$ cat src/rtl/pipe_stage_reg.sv
// ============================================================================
// Module      : pipe_stage_reg
// Description : Inter-stage pipeline register with stall/flush control,
//               deferred flush, NOP bubble injection and saturating counters.
// Revision    : 1.0 - initial release
// ============================================================================
`default_nettype none

module pipe_stage_reg #(
    parameter int          WIDTH      = 32,
    parameter int          LANES      = 3,
    parameter logic [31:0] NOP_VALUE  = 32'h00000013,
    parameter int          FLUSH_PRIO = 0,
    parameter int          CNT_W      = 16
) (
    input  logic                   clk,
    input  logic                   rst,
    input  logic                   stall,
    input  logic                   flush,
    input  logic                   cnt_clr,
    input  logic                   valid_in,
    input  logic [LANES*WIDTH-1:0] din,
    output logic                   valid_out,
    output logic [LANES*WIDTH-1:0] dout,
    output logic                   flush_pending,
    output logic                   killed,
    output logic [CNT_W-1:0]       stall_cnt,
    output logic [CNT_W-1:0]       flush_cnt
);

    localparam logic [WIDTH-1:0]       NOP_W   = WIDTH'(NOP_VALUE);
    localparam logic [LANES*WIDTH-1:0] BUBBLE  = (LANES*WIDTH)'(NOP_W);
    localparam logic [CNT_W-1:0]       CNT_MAX = '1;

    logic fl_eff;
    logic do_flush;
    logic do_load;
    logic set_pending;

    assign fl_eff = flush | flush_pending;

    // Exactly one of HOLD / FLUSH / LOAD per edge; HOLD is the residual case.
    generate
        if (FLUSH_PRIO != 0) begin : g_flush_first
            assign do_flush    = fl_eff;
            assign do_load     = ~fl_eff & ~stall;
            assign set_pending = 1'b0;
        end else begin : g_stall_first
            assign do_flush    = ~stall & fl_eff;
            assign do_load     = ~stall & ~fl_eff;
            assign set_pending = stall & flush;
        end
    endgenerate

    always_ff @(posedge clk or negedge rst) begin
        if (!rst) begin
            dout          <= '0;
            valid_out     <= 1'b0;
            flush_pending <= 1'b0;
            killed        <= 1'b0;
        end else begin
            killed <= 1'b0;
            if (do_flush) begin
                dout          <= BUBBLE;
                valid_out     <= 1'b0;
                flush_pending <= 1'b0;
                killed        <= valid_out;
            end else if (do_load) begin
                dout      <= din;
                valid_out <= valid_in;
            end else if (set_pending) begin
                flush_pending <= 1'b1;
            end
        end
    end

    // A same-edge clear wins over any increment.
    always_ff @(posedge clk or negedge rst) begin
        if (!rst) begin
            stall_cnt <= '0;
            flush_cnt <= '0;
        end else if (cnt_clr) begin
            stall_cnt <= '0;
            flush_cnt <= '0;
        end else begin
            if (stall && valid_out && (stall_cnt != CNT_MAX))
                stall_cnt <= stall_cnt + CNT_W'(1);
            if (do_flush && valid_out && (flush_cnt != CNT_MAX))
                flush_cnt <= flush_cnt + CNT_W'(1);
        end
    end

endmodule

`default_nettype wire

$ cat config.mk
export PLATFORM = ihp-sg13g2
export DESIGN_NAME = pipe_stage_reg
export DESIGN_NICKNAME = d
export VERILOG_FILES = /design/src/rtl/pipe_stage_reg.sv
export SDC_FILE = /design/constraint.sdc
export NUM_CORES = 1
export LEC_CHECK = 0
export ABC_AREA = 1
export BUFFER_PORTS_ARGS = -buffer_cell sg13g2_buf_2
export CORE_UTILIZATION = 45
export DETAILED_ROUTE_END_ITERATION = 8
export GPL_TIMING_DRIVEN = 0
export PLACE_DENSITY = 0.74
export SKIP_LAST_GASP = 1
export SYNTH_ARGS = -nofsm -noshare
export SYNTH_HDL_FRONTEND = slang
export SYNTH_SLANG_ARGS = --single-unit
$ cat constraint.sdc
create_clock -name clk -period 3.1 [get_ports clk]
set_input_delay 0.155 -clock clk [delete_from_list [all_inputs] [get_ports clk]]
set_output_delay 0.155 -clock clk [all_outputs]
set_load 0.01 [all_outputs]
## After elaboration in Yosys (flattened, before gate mapping)

Index checks and enable logic that the tools add are counted.

- Reduce and logical (&&, ||, !) cells: 9
- Mux-type cells: 12
- Equal/unequal tests: 3
- Bitwise logic cells: 6
- Add/subtract/negate cells: 2

Operators by type and width:

| cell | number |
|---|---|
| $mux 96 | 2 |
| $mux 16 | 4 |
| $add 16x1->16 const B | 2 |
| $ne 16x16->1 const B | 2 |
| $reduce_bool 2->1 | 4 |
| $mux 1 | 6 |
| $logic_and 1x1->1 | 4 |
| $and 1x1->1 | 3 |
| $ne 2x2->1 const B | 1 |
| $not 1->1 | 2 |
| $reduce_and 2->1 | 1 |
| $or 1x1->1 | 1 |

- Input bits: 102
- Output and inout bits: 131
- Bits in registers: 131
- Logic and storage cells: 38

## Longest topological paths before layout

Gate-level depths: netlist of run 1.

- Depth after elaboration: 6
- Gate-level depth with buffers: 17
- Depth with buffers taken out: 15

## Worst setup path after synthesis of run 1

OpenSTA, ideal clock, no wires.

- Path type: register to register
- Start: reg flush_cnt[0]
- End: reg flush_cnt[14]
- Clock period less this slack: 1642 ps
- Slack: 1458 ps
- Stages on the path, launching flop included: 13
- Setup time: 118 ps
- Arrival: 1524 ps
- Path through: dfrbpq_1 nand2_2 nor3_2 nand4_1 nor3_2 nand4_1 nor3_2 nand3_1 nand2_2 nand2_2 buf_8 nand2_2 nand2_2

- Longest elaborated chain between the ends: 3
- Elaborated cells on any way between the ends: 6

RTL lines:

| element | line | RTL |
|---|---|---|
| start, declared | 28 | `output logic [CNT_W-1:0] flush_cnt` |
| start signal, assigned | 89 | `flush_cnt <= flush_cnt + CNT_W'(1);` |
| $add 16x1->16 or $ne 16x16->1 (tied branches) | 89, 88 |  |
| $mux 16 or $logic_and 1x1->1 (tied branches) | 88 | `if (do_flush && valid_out && (flush_cnt != CNT_MAX))` |
| $mux 16 or $reduce_bool 2->1 (tied branches) | n/a |  |

Parallel ways exist; a longest one is shown, timed or not. The select of a mux whose other input is x is not followed.
A chain may end at the register's enable or synchronous reset.

## Final worst setup path of run 1

- Start: reg flush_cnt[0]
- End: reg flush_cnt[12]

Same word-level chain as after synthesis.

==> out/metrics.cfg, run 1 <==
[floorplan]
ios = 233
taps = 0
coreArea_um2 = 23300
start_util_pct = 46.2
die_area_um2 = 36000
row_count = 40
die_h_um = 190
dieWidth_um = 190

[routing]
metal4_length_um = 1620
drt_iter0_markers = 498
drt-metal2-wl_um = 16800
drtPass1Iterations = 5
top_layer = Metal5
via_per_inst = 5.77
wl_per_cell_um = 28.6
antenna_left = 0
wirelength_um = 31800
drc = 0
vias = 6401
wl_metal3_um = 13300

[placement]
dp_cells = 959
port_buffers = 230
routabilityCongestion = 0.602
dpl.hpwl_um = 21400

[cts]
cts_resized = 0
clkLatencyLatePin_ns = 0.37
clkTransAtPathRegs_ns = 0.03
clock_path_buffers = 3
clockRootBuffer = buf_8
clock-sinks = 131
tritoncts = built
cts_hold_buf = 98
h-tree-depth = 5
cts_buffers = 49
cts_setup_buffers = 0

[worst_hold_path]
hp-class = input port to flip-flop

[sta]
drv_fanout = 1
finalMaxSlewViolations = 0
period_minus_slack_ns = 2.14
fmax_ghz = 0.467
rsz0062_at_grt = no
hold_ws_ns = 0.0715
setup_viol = 0
relSlewSlack_pct = 89.4
max_slew.worst_pin.slew_ns = 0.265
fin_skew_ns = 0.00699
period_share_pct = 69.1
fin_setup_tns_ns = 0
timing.final.hold_violations = 0

[final_layout]
syn_to_final_growth_pct = 52.5
instances_no_fill = 1109
final_nets = 1210
drive_gt1_share_pct = 28.6
antennaDiodeCount = 0
post-route-util_pct = 70.5

[job]
max_cap_violations = 0

[logic_synthesis]
synth-seq-cells = 131
syn_area_um2 = 10800
synth_top_area_share_pct = 59.6
yosys-top-cells-area = dfrbpq_1 60%, nand3_1 9.6%, o21ai_1 8.8%
synthDistinctLibCells = 21
netlist_instances = 667
avgSynthCellArea_um2 = 16.1
yosys_warnings = 1
synth_nets = 769
yosysSeqAreaShare_pct = 59.6
yosys.area.top_type = dfrbpq_1

[power_and_ir_drop]
p_total_uw = 5000
cellLeakagePower_uw = 0.590
cellPowerDensity_nw_per_um2 = 305
ir_drop_uv = 3390

[critical_path]
crit_path_end_kind = flip-flop
critical_path_peak_fanout = 8
crit_type = flip-flop to flip-flop
arrival_ns = 2.39
startpoint_type = flip-flop
crit_required_ns = 3.35

[status]
violations = fanout limit
status = finished, violations left

[global_routing]
grt_usage_pct = 11.8
grt_pass1_wl_um = 47900
gr-total-overflow = 0
grt_pass1_vias = 6593
antenna_found_initial = 0
grt_max_degree = 17

[sequential cells by signal, indices dropped and copies added (netlist names)]
register and cells:
killed 1, flush_cnt 16, valid_out 1, dout 96, stall_cnt 16, flush_pending 1
[through the flow]
stage / setup slack (ns) / cell area, um2
4_1_cts: 0.984 / 16400
3_3_place_gp: 1.08 / 12900
5_1_grt: 0.772 / 16400
2_1_floorplan: 1.46 / 10800
3_5_place_dp: 0.996 / 13300
6_report: 0.958 / 16400
[routing by layer]
| metal | vias up | track usage [%] |
|---|---|---|
| Metal3 | 270 | 17.7 |
| Metal1 | 3142 | - |
| Metal2 | 2982 | 29.7 |
| Metal5 | - | 0 |
| Metal4 | 7 | 1.04 |
[where the power goes]
part | total [uW] | switching (uW) | internal [uW]
Clock | 2160 | 631 | 1530
Sequential | 2440 | 34.0 | 2400
Combinational | 406 | 209 | 197
Total | 5000 | 875 | 4130
[worst paths after layout]
path	start	to	slack [ns]	cells after the start
worst max-delay path	flush_cnt[0]	flush_cnt[12]	0.96	13
worst min-delay path	cnt_clr	stall_cnt[4]	0.07	4
worst max register to register	flush_cnt[0]	flush_cnt[12]	0.96	13
worst min register to register	dout[81]	dout[81]	0.29	2
max in group asynchronous	rst	stall_cnt[14]	2.20	5
min in group asynchronous	rst	dout[92]	0.32	3
[cell type report]
type / instances / area [um2]
flip-flops and latches: 131 / 6420
repair buffers: 390 / 4140
clock buffers: 49 / 1500
multi-input cells: 369 / 3310
plain buffers: 42 / 361
fillers: 992 / 6870
clock inverters: 3 / 16.3
inverters: 125 / 682
[cell families (layout without fill, tap and decap cells)]
logic type	count (synthesis)	count (layout)	share of synthesized area [%]
AND/OR/NAND/NOR	255	255	21.1
flip-flops	131	131	59.6
buffers and inverters	167	609	9.69
AO/OA/AOI/OAI	114	114	9.65
[critical path, cell delays in order (launching register included)]
cell      delay, ns
dfrbpq_1       0.23
nand2_2        0.09
nor3_2         0.15
nand4_1        0.21
nor3_2         0.16
nand4_1        0.24
nor3_2         0.16
nand3_1        0.14
nand2_2        0.12
nand2_2        0.12
buf_8          0.11
buf_1          0.19
nand2_2        0.07
nand2_2        0.04
[cell usage after synthesis]
library cell	n
nor2_1	49
buf_4	1
a21oi_1	6
nor3_1	20
nor3_2	3
inv_1	124
nand4_1	4
dfrbpq_1	131
and2_1	1
nor2b_2	4
buf_1	38
nor2b_1	4
nand3_1	114
buf_8	3
nand2_2	26
o21ai_1	105
inv_2	1
nor4_1	1
nand2b_1	3
a22oi_1	3
nand2_1	26
[cells in the final DEF (no fill, tap or decap), drive strengths merged]
| master | Yosys | final |
|---|---|---|
| nor4 | 1 | 1 |
| nor2b | 8 | 8 |
| nor2 | 49 | 49 |
| dlygate4sd3 | 0 | 98 |
| nand3 | 114 | 114 |
| inv | 125 | 128 |
| nand2 | 52 | 52 |
| nand4 | 4 | 4 |
| o21ai | 105 | 105 |
| a22oi | 3 | 3 |
| nand2b | 3 | 3 |
| dfrbpq | 131 | 131 |
| and2 | 1 | 1 |
| nor3 | 23 | 23 |
| a21oi | 6 | 6 |
| buf | 42 | 383 |
Note: power is estimated with default switching activity, not from simulation.
==> inputs of run 2 (changes only) <==
==> constraint.sdc (replaced) <==
create_clock -name clk -period 2 [get_ports clk]
set_input_delay 0.1 -clock clk [delete_from_list [all_inputs] [get_ports clk]]
set_output_delay 0.1 -clock clk [all_outputs]
set_load 0.01 [all_outputs]
==> run 2 against run 1 <==
The run still ends with fanout limit unresolved. Highest routed layer unchanged. Sequential cell count unchanged. Sequential share of layout area is 0.56 points lower. Core utilization increased by 1.1 points. Clock power rose by 55%. Register-to-register slack got worse by 0.89 ns. Critical path depth stayed put. Die area unchanged. Wire length up 1.7%.
==> out/metrics.cfg, run 2 (same netlist as run 1, synthesis figures left out) <==
[final_layout]
drive_gt1_share_pct = 28.9
fill_cells = 968
final_nets = 1236
final_cell_mix = 231 x buf_2, 128 x dfrbpq_1, 127 x inv_1, 121 x buf_1, 114 x nand3_1
layout_commonest_cell = buf_2
instances_no_fill = 1135
top_register = dout
multi_input_area_um2 = 3330
stdcell_area_um2 = 16700
largest_reg_flops = 96
reg_top3 = dout x96, flush_cnt x16, stall_cnt x16
regArea_um2 = 6420
syn_to_final_growth_pct = 54.9
antennaDiodeCount = 0

[global_routing]
antenna_found_initial = 0
gr-total-overflow = 0
grt_pass1_wl_um = 48300
grt_pass1_vias = 6648
grt_max_degree = 17
grt_usage_pct = 11.8

[critical_path]
path_cells = nand2_2 > nor3_2 > nand4_1 > nor3_2 > nand4_1 > nor3_2 > nand3_1 > nand2_2 > nand2_2 > buf_8 > buf_4 > nand2_2 > nand2_2
critPathSlowestCell = dfrbpq_2
cp_num_cells = 13
slowest_delay_ns = 0.21
crit_family = simple AND/OR/NAND/NOR gates
crit_type = flip-flop to flip-flop
crit_required_ns = 2.25
crit_top_cell = nand2_2
crit_path_end_kind = flip-flop
cp_num_buf_inv = 2
arrival_ns = 2.18
worst-r2r-cell-count = 13
r2r_slack_ns = 0.07
critical_path_peak_fanout = 8
startpoint_type = flip-flop

[sta]
period_share_pct = 96.6
rsz0062_at_grt = yes
timing.final.hold_violations = 0
finalMaxSlewViolations = 0
drv_fanout = 1
period_minus_slack_ns = 1.93
fin_skew_ns = 0.00529
max_slew.worst_pin.slew_ns = 0.267
fmax_ghz = 0.518
relSlewSlack_pct = 89.3
setup_viol = 0

[cts]
cts_buffers = 49
clkTransAtPathRegs_ns = 0.03
clock_path_buffers = 3
clockRootBuffer = buf_8
tritoncts = built
h-tree-depth = 5
clkLatencyLatePin_ns = 0.37
clock-sinks = 131

[floorplan]
die_area_um2 = 36000
start_util_pct = 46.2
dieWidth_um = 190
die_h_um = 190
taps = 0
row_count = 40
coreArea_um2 = 23300
ios = 233

[placement]
place_area_um2 = 13300
dp_cells = 959
dpl.hpwl_um = 21400
routabilityCongestion = 0.602
port_buffers = 230

[power_and_ir_drop]
cellLeakagePower_uw = 0.579
ir_drop_uv = 5250
cellPowerDensity_nw_per_um2 = 466

[routing]
wl_per_cell_um = 28.5
vias = 6576
wirelength_um = 32300
via_per_inst = 5.79
drc = 0
drtPass1Iterations = 5
antenna_left = 0
drt_iter0_markers = 488

[worst_hold_path]
hp-class = input port to flip-flop
min_path_cells = 5

[job]
max_cap_violations = 0

[status]
violations = fanout limit
status = finished, violations left

## run 2: timing repair
action | CTS | global route
resized for setup | 3 | 11
setup endpoints to repair | 17 | 23
hold buffers | 99 | 0
setup buffers | 9 | 16
pin swaps | 3 | 7
endpoints found under the hold margin | 98 | 0
## run 2: layout make-up
cell class                 instances  share of cell area (%)
inverter                         125                    4.09
clock buffer                      49                    9.02
clock inverter                     3                  0.0979
buffer                            42                    2.16
timing repair buffer             416                    26.1
multi-input combinational        369                    20.0
sequential                       131                    38.5
## run 2: where the power goes
group          internal (uW)  switching (uW)
Combinational            311             326
Clock                   2370             982
Sequential              3720            52.7
Total                   6400            1360
## run 2: stage by stage
stage	TNS [ns]	utilization [%]	setup slack, ns	hold WS, ns	total power [uW]
final	0	71.6	0.0687	0.197	7770
after CTS	0	70.9	0.0204	0.182	7740
after global routing	-0.595	71.6	-0.0730	0.206	7990
after floorplan	0	-	0.358	0.197	3980
after global placement	0	55.2	0.0383	0.270	4250
after detailed placement	-0.853	57.1	-0.104	0.274	4280
## run 2: path summary, 6_finish.rpt
path / startpoint / end
max: flush_cnt[0] / flush_cnt[12]
min: flush / valid_out
max reg2reg: flush_cnt[0] / flush_cnt[12]
min reg2reg: dout[81] / dout[81]
max in group asynchronous: rst / stall_cnt[8]
min in group asynchronous: rst / dout[92]
## run 2: worst min-delay path: stages
cell     delay [ns]
buf_2          0.05
nor2_1         0.03
buf_1          0.17
nor2_1         0.12
a21oi_1        0.05
## run 2: per-layer routing
metal,GRT usage [%],wire length [um]
Metal3,17.7,13500
Metal5,0,70
Metal4,1.04,1770
Metal2,30.1,17000
==> inputs of run 3 (changes only) <==
==> constraint.sdc (replaced) <==
create_clock -name clk -period 2.1 [get_ports clk]
set_input_delay 0.105 -clock clk [delete_from_list [all_inputs] [get_ports clk]]
set_output_delay 0.105 -clock clk [all_outputs]
set_load 0.01 [all_outputs]
==> run 3 against run 2 <==
The run still ends with fanout limit unresolved. Sequential cell count did not move. Total power fell by 4.8%. Final cell count fell by 0.97%. First-iteration DRC count rose by 1.0%. Clock skew rose by 0.0033 ns. Global-route usage fell by 0.084 points. Wire length fell by 0.78%. Register-to-register slack barely moved. Fmax fell by 4.2%. Count of clock-buffer cells in the layout did not move. Combinational power fell by 5.2%. Largest power group unchanged.
==> out/metrics.cfg, run 3 (same netlist as run 1, synthesis figures left out) <==
[cts]
clkTransAtPathRegs_ns = 0.02
clock_path_buffers = 3
cts_buffers = 49
clockRootBuffer = buf_8
h-tree-depth = 5
clock-sinks = 131
clkLatencyLatePin_ns = 0.37
tritoncts = built

[floorplan]
start_util_pct = 46.2
row_count = 40
dieWidth_um = 190
ios = 233
coreArea_um2 = 23300
die_h_um = 190
die_area_um2 = 36000
taps = 0

[placement]
routabilityCongestion = 0.602
dp_cells = 959
port_buffers = 230
dpl.hpwl_um = 21400
preCtsSetupSlack_ns = -0.00439
place_area_um2 = 13300

[critical_path]
crit_type = flip-flop to flip-flop
crit_required_ns = 2.35
r2r_slack_ns = 0.08
path_cells = nand2_2 > nor3_2 > nand4_1 > nor3_2 > nand4_1 > nor3_2 > nand3_1 > nand2_2 > nand2_2 > buf_8 > buf_2 > nand2_2 > nand2_2
crit_path_end_kind = flip-flop
critPathSlowestCell = dfrbpq_1
startpoint_type = flip-flop
slowest_delay_ns = 0.23
crit_top_cell = nand2_2
critical_path_peak_fanout = 8
arrival_ns = 2.27

[final_layout]
layout_commonest_cell = buf_2
final_cell_mix = 234 x buf_2, 131 x dfrbpq_1, 127 x inv_1, 114 x nand3_1, 110 x buf_1
final_nets = 1225
post-route-util_pct = 71.1
top_register = dout
drive_gt1_share_pct = 28.7
instances_no_fill = 1124
antennaDiodeCount = 0
syn_to_final_growth_pct = 53.8
reg_top3 = dout x96, flush_cnt x16, stall_cnt x16
stdcell_area_um2 = 16600
fill_cells = 984
largest_reg_flops = 96

[global_routing]
grt_pass1_wl_um = 47900
grt_usage_pct = 11.8
gr-total-overflow = 0
antenna_found_initial = 0
grt_pass1_vias = 6605
grt_max_degree = 17

[sta]
max_slew.worst_pin.slew_ns = 0.264
fin_skew_ns = 0.00864
fin_setup_tns_ns = 0
period_minus_slack_ns = 2.02
period_share_pct = 96.0
setup_viol = 0
worst_slack_ns = 0.0836
drv_fanout = 1
relSlewSlack_pct = 89.5
finalMaxSlewViolations = 0
fmax_ghz = 0.496
timing.final.hold_violations = 0

[routing]
drtPass1Iterations = 5
wl_metal3_um = 13400
wirelength_um = 32000
drt-metal2-wl_um = 17000
antenna_left = 0
vias = 6499
drc = 0
wl_per_cell_um = 28.5
via_per_inst = 5.78
drt_iter0_markers = 493
metal4_length_um = 1620

[status]
status = finished, violations left
violations = fanout limit

[power_and_ir_drop]
ir_drop_uv = 4990
cellLeakagePower_uw = 0.584
cellPowerDensity_nw_per_um2 = 446

[worst_hold_path]
hp-class = input port to flip-flop

[job]
max_cap_violations = 0

[run 3: cell count changes in the layout (fill, tap and decap cells not counted)]
| cell | delta |
|---|---|
| buf_1 | -11 |
| nor4_1 | +1 |
| nor3_2 | -1 |
| nor3_1 | +1 |
| buf_4 | -3 |
| buf_2 | +3 |
| dfrbpq_2 | -3 |
| nor4_2 | -1 |
| dfrbpq_1 | +3 |
[run 3: report_power, final]
group          internal (uW)  switching, uW
clock                   2260            933
sequential              3540           50.3
combinational            294            310
total                   6100           1290
[run 3: layout make-up]
| cell class | instances | area (um2) | share of cell area, % |
|---|---|---|---|
| Clock inverter | 3 | 16.3 | 0.0986 |
| Multi-Input combinational cell | 369 | 3320 | 20.0 |
| Clock buffer | 49 | 1500 | 9.08 |
| Sequential cell | 131 | 6420 | 38.8 |
| Timing Repair Buffer | 405 | 4260 | 25.7 |
| Buffer | 42 | 361 | 2.18 |
| Inverter | 125 | 682 | 4.12 |
[run 3: path summary, 6_finish.rpt]
| check | start | endpoint | cells after the start |
|---|---|---|---|
| worst max-delay path | flush_cnt[0] | flush_cnt[12] | 13 |
| worst min-delay path | flush | valid_out | 5 |
| worst max register to register | flush_cnt[0] | flush_cnt[12] | 13 |
| worst min register to register | dout[81] | dout[81] | 2 |
| max in group asynchronous | rst | dout[60] | 5 |
| min in group asynchronous | rst | dout[92] | 3 |
[run 3: layer usage]
metal | up-vias | GRT usage, % | share of wire [%]
Metal4 | 7 | 1.04 | 5.0
Metal1 | 3170 | - | -
Metal3 | 275 | 17.7 | 42
Metal2 | 3047 | 29.8 | 53
Metal5 | - | 0 | 0.21
[run 3: what timing repair did]
action / in CTS / in global routing
hold buffers: 99 / 0
resized for setup: 0 / 6
setup buffers: 1 / 13
pin swaps: 1 / 6
endpoints found under the setup margin: 8 / 20
endpoints found under the hold margin: 98 / 0
[run 3: per-stage QoR]
step / power, uW / hold slack (ns)
3_3_place_gp: 4050 / 0.275
2_1_floorplan: 3790 / 0.202
4_1_cts: 7370 / 0.187
3_5_place_dp: 4080 / 0.279
5_1_grt: 7610 / 0.213
6_report: 7390 / 0.200
[run 3: critical path: cells and delay by family (launching register included)]
family	cells	cell delay, ns
flip-flops	1	0.23
buffers and inverters	2	0.25
AND/OR/NAND/NOR	11	1.42
